<file path="src/rtl/iq_pkg.sv">
// Shared sizing and age-matrix type for the issue-queue age scheduler.
package iq_pkg;

  localparam int unsigned IQ_DEPTH = 4;
  localparam int unsigned IQ_IDX_W = $clog2(IQ_DEPTH);

  // older[i][j] = 1 means entry i was dispatched before entry j
  typedef logic [IQ_DEPTH-1:0][IQ_DEPTH-1:0] age_matrix_t;

endpackage

</file>
<file path="src/rtl/age_oldest_sel.sv">
// Combinational oldest-eligible selection over an age matrix.
module age_oldest_sel
  import iq_pkg::*;
(
  input  logic [IQ_DEPTH-1:0] eligible,
  input  age_matrix_t         matrix,
  output logic                valid,
  output logic [IQ_IDX_W-1:0] idx,
  output logic [IQ_DEPTH-1:0] onehot
);

  logic blocked;

  always_comb begin
    onehot  = '0;
    idx     = '0;
    blocked = 1'b0;
    // an eligible entry wins when no other eligible entry is older than it
    for (int unsigned i = 0; i < IQ_DEPTH; i++) begin
      blocked = 1'b0;
      for (int unsigned j = 0; j < IQ_DEPTH; j++) begin
        blocked = blocked | (eligible[j] & matrix[j][i]);
      end
      onehot[i] = eligible[i] & ~blocked;
    end
    for (int unsigned i = 0; i < IQ_DEPTH; i++) begin
      if (onehot[i]) idx = idx | i[IQ_IDX_W-1:0];
    end
    valid = |onehot;
  end

endmodule

</file>
<file path="src/rtl/iq_age_scheduler.sv">
// Oldest-ready-first issue scheduler built on an age matrix.
// Optional perf counters: define IQ_AGE_PERF_EN.
module iq_age_scheduler
  import iq_pkg::*;
#(
  parameter int unsigned IQ_DEPTH = iq_pkg::IQ_DEPTH,
  parameter int unsigned IQ_IDX_W = $clog2(IQ_DEPTH)
) (
  input  logic                clk,
  input  logic                rst,
  input  logic                alloc_valid,
  input  logic [IQ_IDX_W-1:0] alloc_idx,
  input  logic [IQ_DEPTH-1:0] req_vec,
  input  logic                issue_accept,
  input  logic [IQ_DEPTH-1:0] flush_vec,
  output logic                grant_valid,
  output logic [IQ_IDX_W-1:0] grant_idx,
  output logic [IQ_DEPTH-1:0] grant_onehot,
  output logic [IQ_DEPTH-1:0] occupied,
  output logic                alloc_err
`ifdef IQ_AGE_PERF_EN
  ,
  output logic [31:0]         perf_issue_cnt,
  output logic [31:0]         perf_stall_cnt
`endif
);

  age_matrix_t         older_q, older_d;
  logic [IQ_DEPTH-1:0] occ_q, occ_d, eligible, freed, keep;
  logic                do_alloc, err_d;

  assign eligible = req_vec & occ_q & ~flush_vec;
  assign occupied = occ_q;

  age_oldest_sel u_sel (
    .eligible (eligible),
    .matrix   (older_q),
    .valid    (grant_valid),
    .idx      (grant_idx),
    .onehot   (grant_onehot)
  );

  always_comb begin
    freed    = (flush_vec & occ_q) | ((grant_valid && issue_accept) ? grant_onehot : '0);
    keep     = occ_q & ~freed;
    do_alloc = alloc_valid && !occ_q[alloc_idx];
    err_d    = alloc_err | (alloc_valid && occ_q[alloc_idx]);
    occ_d    = keep;
    older_d  = '0;
    for (int unsigned i = 0; i < IQ_DEPTH; i++) begin
      for (int unsigned j = 0; j < IQ_DEPTH; j++) begin
        older_d[i][j] = older_q[i][j] & keep[i] & keep[j];
      end
    end
    // row of a free slot is already zero; new entry is younger than all survivors
    if (do_alloc) begin
      occ_d[alloc_idx] = 1'b1;
      for (int unsigned j = 0; j < IQ_DEPTH; j++) begin
        older_d[j][alloc_idx] = keep[j];
      end
    end
  end

  always_ff @(posedge clk or negedge rst) begin
    if (!rst) begin
      occ_q     <= '0;
      older_q   <= '0;
      alloc_err <= 1'b0;
    end else begin
      occ_q     <= occ_d;
      older_q   <= older_d;
      alloc_err <= err_d;
    end
  end

`ifdef IQ_AGE_PERF_EN
  always_ff @(posedge clk or negedge rst) begin
    if (!rst) begin
      perf_issue_cnt <= '0;
      perf_stall_cnt <= '0;
    end else begin
      if (grant_valid && issue_accept && perf_issue_cnt != '1)
        perf_issue_cnt <= perf_issue_cnt + 32'd1;
      if (occ_q != '0 && !grant_valid && perf_stall_cnt != '1)
        perf_stall_cnt <= perf_stall_cnt + 32'd1;
    end
  end
`endif

endmodule

</file>
<file path="config.mk">
export PLATFORM = ihp-sg13g2
export DESIGN_NAME = iq_age_scheduler
export DESIGN_NICKNAME = d
export VERILOG_FILES = /design/src/rtl/iq_pkg.sv /design/src/rtl/age_oldest_sel.sv /design/src/rtl/iq_age_scheduler.sv
export SDC_FILE = /design/constraint.sdc
export NUM_CORES = 1
export LEC_CHECK = 0
export ABC_AREA = 1
export BUFFER_PORTS_ARGS = -buffer_cell sg13g2_buf_2
export CAP_MARGIN = 5
export CORE_AREA = 17 17 112 115
export CTS_CLUSTER_SIZE = 6
export DETAILED_ROUTE_END_ITERATION = 10
export DIE_AREA = 0 0 129 132
export HOLD_SLACK_MARGIN = 0.1
export PLACE_DENSITY = 0.45
export SETUP_SLACK_MARGIN = 0.05
export SKIP_LAST_GASP = 1
export SYNTH_ARGS = -nofsm -noshare
export SYNTH_HDL_FRONTEND = slang
export SYNTH_SLANG_ARGS = --single-unit
</file>
<file path="constraint.sdc">
create_clock -name clk -period 1.2 [get_ports clk]
set_input_delay 0.24 -clock clk [delete_from_list [all_inputs] [get_ports clk]]
set_output_delay 0.24 -clock clk [all_outputs]
set_load 0.05 [all_outputs]
</file>
# [Word-level counts from Yosys, hierarchy flattened]
# Cells that the tools add are included.
[word_totals] register_bits=21 latch_bits=0 ramBits=0 mem_bits_ro=0 input_bits=14 mem_count=0
[op_classes] add_sub_neg=0 n_mul=0 n_div=0 order_cmp=2 eq_ne=0 shifts=0 muxes=14 bitwise=77 n_reduce_logical=6
[op_table] cell="1-bit bitwise AND" count=52
[op_table] cell="4-bit bitwise AND" count=4
[op_table] cell="4-bit bitwise mux" count=4
[op_table] cell="16-bit 2-to-1 mux" count=1
[op_table] cell="1-bit OR" count=13
[op_table] cell="4-bit 2-to-1 mux" count=2
[op_table] cell="4-bit NOT" count=2
[op_table] cell="4-bit OR" count=2
[op_table] cell="1-bit logical AND" count=4
[op_table] cell="2-bit 2-to-1 mux" count=2
[op_table] cell="1-bit NOT" count=4
[op_table] cell="4-bit OR reduction" count=1
[op_table] cell="2-bit by 3-bit < comparator with 1-bit output, second input constant" count=1
[op_table] cell="1-bit 2-to-1 mux" count=3
[op_table] cell="1-bit binary-select mux with 2-bit select" count=1
[op_table] cell="1-bit demux with 2-bit select" count=1
[op_table] cell="2-bit by 1-bit >= comparator with 1-bit output, second input constant" count=1
[op_table] cell="1-bit logical NOT" count=1

# [Depth between registers and ports, before layout]
# Gate-level depths: netlist (run 1).
[logic_depth] word_depth=18 depth_mapped=9 depth_no_buf=9

# [Cells and area by module]
# A second synthesis (run 1) with hierarchy kept.
[hier_totals] cells_unflattened=132 area_unflattened_um2=1946.9
[by_module_without_submodules] module="iq_age_scheduler" instances=1 cells_per_inst=95 area_per_inst_um2=1645.7 seq_area_each_um2=1028.8
[by_module_without_submodules] module="age_oldest_sel" instances=1 cells_per_inst=37 area_per_inst_um2=301.2 seq_area_each_um2=0.0

# [Worst setup path before layout (run 1)]
# No wires, ideal clock.
[synth_path] path_type="reg-to-output" from="register occ_q[1] (netlist: occupied[1])" to="output grant_valid" arrival_ns=1.409 slack_ns=-0.449 stages_incl_launch_ff=7 path_buffers=0 path_cell_list="dfrbpq_1 nand3_1 nor2_1 nand2_1 nor2_1 nor2_1 nand2_1"
[synth_between] elab_chain_len=9 elab_cells_between_ends=27 cone_classes="26 x bitwise; 1 x reduce/logical"
[synth_rtl] element="start: declaration" line_no="iq_age_scheduler.sv:29" source="logic [IQ_DEPTH-1:0] occ_q, occ_d, eligible, freed, keep;"
[synth_rtl] element="start signal: assignment" line_no="iq_age_scheduler.sv:66" source="occ_q <= '0;"
[synth_rtl] element="start signal: assignment" line_no="iq_age_scheduler.sv:70" source="occ_q <= occ_d;"
[synth_rtl] element="4-bit bitwise AND (*) (2 in series)" line_no="iq_age_scheduler.sv:32" source="assign eligible = req_vec & occ_q & ~flush_vec;"
[synth_rtl] element="1-bit bitwise AND" line_no="age_oldest_sel.sv:22" source="blocked = blocked | (eligible[j] & matrix[j][i]);"
[synth_rtl] element="1-bit OR (3 in series)" line_no="age_oldest_sel.sv:22"
[synth_rtl] element="1-bit NOT" line_no="age_oldest_sel.sv:24" source="onehot[i] = eligible[i] & ~blocked;"
[synth_rtl] element="1-bit bitwise AND (*)" line_no="age_oldest_sel.sv:24"
[synth_rtl] element="via grant_onehot[1]" line_no="iq_age_scheduler.sv:18" source="output logic [IQ_DEPTH-1:0] grant_onehot,"
[synth_rtl] element="4-bit OR reduction (*)" line_no="age_oldest_sel.sv:29" source="valid = |onehot;"
[synth_rtl] element="end: declaration" line_no="iq_age_scheduler.sv:16" source="output logic grant_valid,"
# Mark *: on every way through the listed nets, which the timed path passes. The rest lies on a longest branch.

# [Worst setup path in the final report (run 1)]
[layout_path] from="register occ_q[1] (netlist: occupied[1])" to="output grant_valid"
[layout_between] elab_chain_len=9 elab_cells_between_ends=27 cone_classes="26 x bitwise; 1 x reduce/logical"
[layout_rtl] element="4-bit bitwise AND (*) (2 in series)" line_no="iq_age_scheduler.sv:32"
[layout_rtl] element="1-bit bitwise AND" line_no="age_oldest_sel.sv:22"
[layout_rtl] element="1-bit OR (3 in series)" line_no="age_oldest_sel.sv:22"
[layout_rtl] element="1-bit NOT" line_no="age_oldest_sel.sv:24"
[layout_rtl] element="1-bit bitwise AND" line_no="age_oldest_sel.sv:24"
[layout_rtl] element="4-bit OR reduction (*)" line_no="age_oldest_sel.sv:29"
# Mark *: on every way between the ends. The rest lies on a longest branch, timed or not.

==> impl_metrics.env, run 1 <==
export IMPL_drive_gt1_frac=0.421
export IMPL_outcome="complete, but fails checks"
export IMPL_path_class="register to output pin"
export IMPL_n_tap_cell=0
export IMPL_syn_to_final_growth_pct=42.4
export IMPL_finClkSkew_ns=0.00604
export IMPL_wl_um=5940
export IMPL_fill_cells=595
export IMPL_cts_root_buf="buf_4"
export IMPL_start_util=0.272
export IMPL_yosys_warnings=1
export IMPL_fin_util=0.388
export IMPL_synth_area_per_cell_um2=12.7
export IMPL_relSlewSlack=0.927
export IMPL_grt_setup_unrepaired="true"
export IMPL_ctsHoldBuffers=0
export IMPL_fin_setup_tns_ns=-0.274
export IMPL_vias_per_cell=5.12
export IMPL_finalSetupViolCount=6
export IMPL_fp_dieW_um=129
export IMPL_die_h_um=132
export IMPL_ff2ff_path_depth=10
export IMPL_path_max_fanout=4
export IMPL_slew_viol_final=0
export IMPL_yosysMostFrequentCell="nor2_1"
export IMPL_insertion_delay_ns=0.19
export IMPL_r2r_slack_ns=0.04
export IMPL_cp_start_kind="register"
export IMPL_netlist_area_mm2=0.00243
export IMPL_diodes=0
export IMPL_path_clk_slew_ns=0.05
export IMPL_ys_types=19
export IMPL_max_freq_mhz=781
export IMPL_drt_pass1_iter_count=4
export IMPL_grt_pass1_wl_um=9260
export IMPL_p_leak_nw=359
export IMPL_fin_crit_sh=1.07
export IMPL_antenna_found_initial=0
export IMPL_syn_inst=191
export IMPL_whs_ns=0.187
export IMPL_clock_sinks=21
export IMPL_dieArea_mm2=0.0170
export IMPL_wl_per_cell_um=21.2
export IMPL_required_ns=0.96
export IMPL_ys_seq_elements=21
export IMPL_track_usage=0.0497
export IMPL_worstHoldStart="flush_vec[0]"
export IMPL_p_per_area_mw_per_mm2=456
export IMPL_cts_buffers=5
export IMPL_ys_top_cells_by_area="dfrbpq_1 (42%), nor2_1 (10%), nand2_1 (9.2%), nand3_1 (8.6%), inv_1 (6.9%)"
export IMPL_cts_tree="built"
export IMPL_syn_nets=205
export IMPL_antenna_left=0
export IMPL_pin_count=26
export IMPL_io_buffers=25
export IMPL_cts_path_max_buffers=2
export IMPL_setup_ws_ns=-0.0805
export IMPL_grt_max_degree=9
export IMPL_core_area_mm2=0.00894
export IMPL_vias=1434
export IMPL_endpoint="grant_valid"
export IMPL_maxCapViolCount=0
export IMPL_yosys_most_used_dff="dfrbpq_1"
export IMPL_synth_seq_area_share=0.423
export IMPL_std_cell_rows=25
export IMPL_worst_slew_pin_slew_ns=0.184
export IMPL_grt_pass1_vias=1509
export IMPL_drv_fanout=0
export IMPL_htree_num_levels=2
export IMPL_fin_crit_ns=1.28
export IMPL_dp_hpwl_um=4550
export IMPL_r2r_start="occupied[2]$_DFF_PN0_"
export IMPL_synth_top_area_frac=0.423
export IMPL_arrival_ns=1.04
export IMPL_gp_congestion=0.449
export IMPL_ir_drop_mv=2.97
export IMPL_critical_path_endpoint_type="output pin"
export IMPL_worst_r2r_endpoint="older_q[2]$_DFF_PN0_"
export IMPL_synth_area_leader_cell="dfrbpq_1"
export IMPL_crit_start="occupied[1]$_DFF_PN0_"
export IMPL_hold_viol=0
export IMPL_violations="negative setup slack"
export IMPL_grt_ovfl_total=0
export IMPL_drc=0
export IMPL_nets=293
export IMPL_drt_iter0_markers=63
export IMPL_min_path_type="primary input to register"
export IMPL_synth_commonest_cells="nor2_1 (34), inv_1 (31), nand2_1 (31)"
[flip-flops by register name (all words and copies together), names as in the netlist]
name / flops
alloc_err: 1
older_q: 16
occupied: 4
[worst min-delay path by stage]
| stage | endpoint | cells after the start |
|---|---|---|
| 2_1_floorplan | older_q[0]$_DFF_PN0_ | 2 |
| 3_3_place_gp | alloc_err$_DFF_PN0_ | 1 |
| 3_5_place_dp | alloc_err$_DFF_PN0_ | 1 |
| 4_1_cts | older_q[10]$_DFF_PN0_ | 2 |
| 5_1_grt | older_q[10]$_DFF_PN0_ | 2 |
| 6_report | older_q[0]$_DFF_PN0_ | 2 |
[timing repair]
item | 4_1_cts | 5_1_grt
setup buffers | 23 | 16
setup endpoints to repair | 7 | 23
gates cloned | 0 | 0
pin swaps | 15 | 40
resized for setup | 23 | 30
[routing by layer]
| metal | vias up | track usage | wire (µm) |
|---|---|---|---|
| Metal1 | 775 | - | - |
| Metal2 | 639 | 0.123 | 3180 |
| Metal3 | 20 | 0.0799 | 2640 |
| Metal4 | 0 | 0 | 123 |
| Metal5 | - | 0 | 0 |
[cells in the final DEF, fill, tap and decap left out, drive strengths merged]
cell type and n:
buf 86, or2 1, nand2 37, nor2b 8
nor3 8, nand3b 2, o21ai 1, nor2 47
nand3 23, inv 37, dfrbpq 21, nand2b 5
a21oi 4
[per-stage QoR]
| step | power (mW) | instance area, µm² | setup WS [ns] | instances |
|---|---|---|---|---|
| 3_5_place_dp | 1.20 | 2940 | -0.0814 | 248 |
| 5_1_grt | 1.64 | 3460 | -0.172 | 280 |
| 6_report | 1.58 | 3460 | -0.0805 | 280 |
| 3_3_place_gp | 1.20 | 2940 | -0.0669 | 248 |
| 4_1_cts | 1.56 | 3310 | -0.0749 | 279 |
| 2_1_floorplan | 1.10 | 2470 | -0.0914 | 191 |
[worst max-delay path: stages, from the launching register on]
cell      delay (ns)
dfrbpq_2        0.19
nand3_1         0.06
buf_2           0.11
nor2_2          0.06
inv_1           0.04
nand2_2         0.05
nor2_2          0.05
nor2_2          0.11
nand2_2         0.09
buf_8           0.10
[power by group]
part	internal, mW	switching [mW]
Sequential	0.960	0.00751
Combinational	0.117	0.163
Clock	0.161	0.171
Total	1.24	0.341
[cell type report]
cell class	instances	area, µm²	share of cell area
sequential	21	1040	0.299
inverter	34	212	0.0613
timing repair buffer	81	820	0.237
clock buffer	5	72.6	0.0210
clock inverter	3	16.3	0.00471
multi-input combinational	136	1310	0.377
[logic make-up (layout without fill, tap and decap cells)]
| kind of cell | Yosys count | after routing | share of synthesized area |
|---|---|---|---|
| AO/OA/AOI/OAI | 5 | 5 | 0.0254 |
| buffers and inverters | 34 | 123 | 0.0798 |
| flip-flops | 21 | 21 | 0.423 |
| AND/OR/NAND/NOR | 131 | 131 | 0.472 |
No activity file was read; power rests on OpenSTA's default activity.
==> run 2, diff against run 1 <==
- BUFFER_PORTS_ARGS: -buffer_cell sg13g2_buf_2 -> -buffer_cell sg13g2_buf_4
- CAP_MARGIN: 5 -> 10
==> run 2 against run 1 <==
The run still ends with negative setup slack unresolved; die area is the same; via count shrank 3.2%; register-to-register slack gained 0.10 ns; setup slack lost 0.026 ns; routed wire length shrank 4.4%; maximum frequency shrank 2.0%; total power shrank 0.11%; critical path depth shrank 1; hold slack lost 0.0048 ns; sequential power is essentially flat; largest cell class unchanged; largest power group unchanged.
==> impl_metrics.env, run 2 (synthesis gave the netlist of run 1 again) <==
export IMPL_cts_path_max_buffers=2
export IMPL_track_usage=0.0465
export IMPL_ir_drop_mv=2.82
export IMPL_ff2ff_path_depth=10
export IMPL_worst_r2r_endpoint="older_q[6]$_DFF_PN0_"
export IMPL_critical_path_endpoint_type="output pin"
export IMPL_wl_um=5680
export IMPL_placed_area_mm2=0.00307
export IMPL_io_buffers=25
export IMPL_grt_ovfl_total=0
export IMPL_total_power_mw=1.58
export IMPL_fin_setup_tns_ns=-0.397
export IMPL_fin_area_mm2=0.00344
export IMPL_finClkSkew_ns=0.00332
export IMPL_fill_cells=627
export IMPL_grt_pass1_vias=1400
export IMPL_vias_per_cell=5.14
export IMPL_required_ns=0.96
export IMPL_relSlewSlack=0.923
export IMPL_drv_fanout=0
export IMPL_clock_sinks=21
export IMPL_fin_crit_ns=1.31
export IMPL_grt_pass1_wl_um=8600
export IMPL_setup_ws_ns=-0.107
export IMPL_p_clk_frac=0.215
export IMPL_swShare=0.216
export IMPL_p_per_area_mw_per_mm2=459
export IMPL_cts_buffers=5
export IMPL_combPwrFrac=0.172
export IMPL_path_class="register to output pin"
export IMPL_violations="negative setup slack"
export IMPL_largest_register_ffs=16
export IMPL_top_register="older_q"
export IMPL_maxCapViolCount=0
export IMPL_path_clk_slew_ns=0.05
export IMPL_fp_dieW_um=129
export IMPL_start_util=0.272
export IMPL_drc=0
export IMPL_crit_start="occupied[2]$_DFF_PN0_"
export IMPL_finalNonFillerCells=270
export IMPL_fin_util=0.385
export IMPL_hold_viol=0
export IMPL_core_area_mm2=0.00894
export IMPL_cp_start_kind="register"
export IMPL_worst_slew_pin_slew_ns=0.193
export IMPL_drt_iter0_markers=58
export IMPL_internal_power_mw=1.24
export IMPL_insertion_delay_ns=0.20
export IMPL_arrival_ns=1.07
export IMPL_grt_max_degree=9
export IMPL_placed_cells=246
export IMPL_min_path_type="primary input to register"
export IMPL_dieArea_mm2=0.0170
export IMPL_antenna_found_initial=0
export IMPL_diodes=0
export IMPL_wl_per_cell_um=21.0
export IMPL_drive_gt1_frac=0.389
export IMPL_cts_tree="built"
export IMPL_final_common_cell="buf_1"
export IMPL_fin_crit_sh=1.09
export IMPL_whs_ns=0.182
export IMPL_r2r_slack_ns=0.14
export IMPL_p_switching_mw=0.340
export IMPL_path_max_fanout=5
export IMPL_gp_congestion=0.452
export IMPL_nets=283
export IMPL_p_seq_frac=0.613
export IMPL_syn_to_final_growth_pct=41.2
export IMPL_htree_num_levels=2
export IMPL_r2r_start="occupied[2]$_DFF_PN0_"
export IMPL_std_cell_rows=25
export IMPL_antenna_left=0
export IMPL_p_leak_nw=355
export IMPL_finalSetupViolCount=7
export IMPL_ctsHoldBuffers=0
export IMPL_n_tap_cell=0
export IMPL_endpoint="grant_idx[0]"
export IMPL_slew_viol_final=0
export IMPL_drt_pass1_iter_count=7
export IMPL_vias=1388
export IMPL_outcome="complete, but fails checks"
export IMPL_dp_hpwl_um=4510
export IMPL_final_cell_mix="buf_1 (35), inv_1 (31), nor2_2 (26), buf_4 (25), nand3_1 (23)"
export IMPL_cts_root_buf="buf_4"
export IMPL_place_ws_ns=-0.0738
export IMPL_pin_count=26
export IMPL_die_h_um=132
export IMPL_grt_setup_unrepaired="true"
export IMPL_max_freq_mhz=765
run 2: layout make-up:
type | count | area (µm²) | area share
clock buffer | 5 | 72.6 | 0.0211
clock inverter | 3 | 16.3 | 0.00475
inverter | 34 | 203 | 0.0591
multi-input combinational | 136 | 1300 | 0.379
sequential | 21 | 1040 | 0.301
timing repair buffer | 71 | 806 | 0.234
run 2: worst max-delay path, stage by stage, from the launching register on:
cell	delay, ns
dfrbpq_2	0.21
inv_2	0.04
nor2_2	0.10
buf_1	0.10
nand3_1	0.08
nand2_2	0.06
nor2_2	0.05
or2_2	0.14
buf_8	0.09
run 2: timing repair:
action | 4_1_cts | 5_1_grt
pin swaps | 15 | 13
setup buffers | 17 | 8
gates resized for setup | 22 | 10
setup endpoints to repair | 7 | 16
run 2: how the worst min path moves through the flow:
| stage | cells after the start | from | to | slack [ns] |
|---|---|---|---|---|
| 6_report | 2 | flush_vec[0] | older_q[0]$_DFF_PN0_ | 0.18 |
| 5_1_grt | 2 | flush_vec[0] | older_q[0]$_DFF_PN0_ | 0.16 |
| 4_1_cts | 2 | flush_vec[0] | older_q[0]$_DFF_PN0_ | 0.17 |
| 3_5_place_dp | 2 | older_q[15]$_DFF_PN0_ | older_q[15]$_DFF_PN0_ | 0.28 |
| 3_3_place_gp | 1 | alloc_err$_DFF_PN0_ | alloc_err$_DFF_PN0_ | 0.28 |
| 2_1_floorplan | 2 | older_q[0]$_DFF_PN0_ | older_q[0]$_DFF_PN0_ | 0.26 |
run 2: per-layer routing:
metal	track usage	routed length [µm]
Metal5	0	0
Metal4	0	169
Metal3	0.0754	2510
Metal2	0.114	3000
run 2: power groups by stage:
stage / combinational, mW / clock [mW] / sequential, mW
after detailed placement: 0.229 / 0 / 0.985
after global placement: 0.231 / 0 / 0.985
after global routing: 0.293 / 0.385 / 0.967
after CTS: 0.266 / 0.348 / 0.967
final: 0.271 / 0.339 / 0.967
after floorplan: 0.0954 / 0 / 1.00
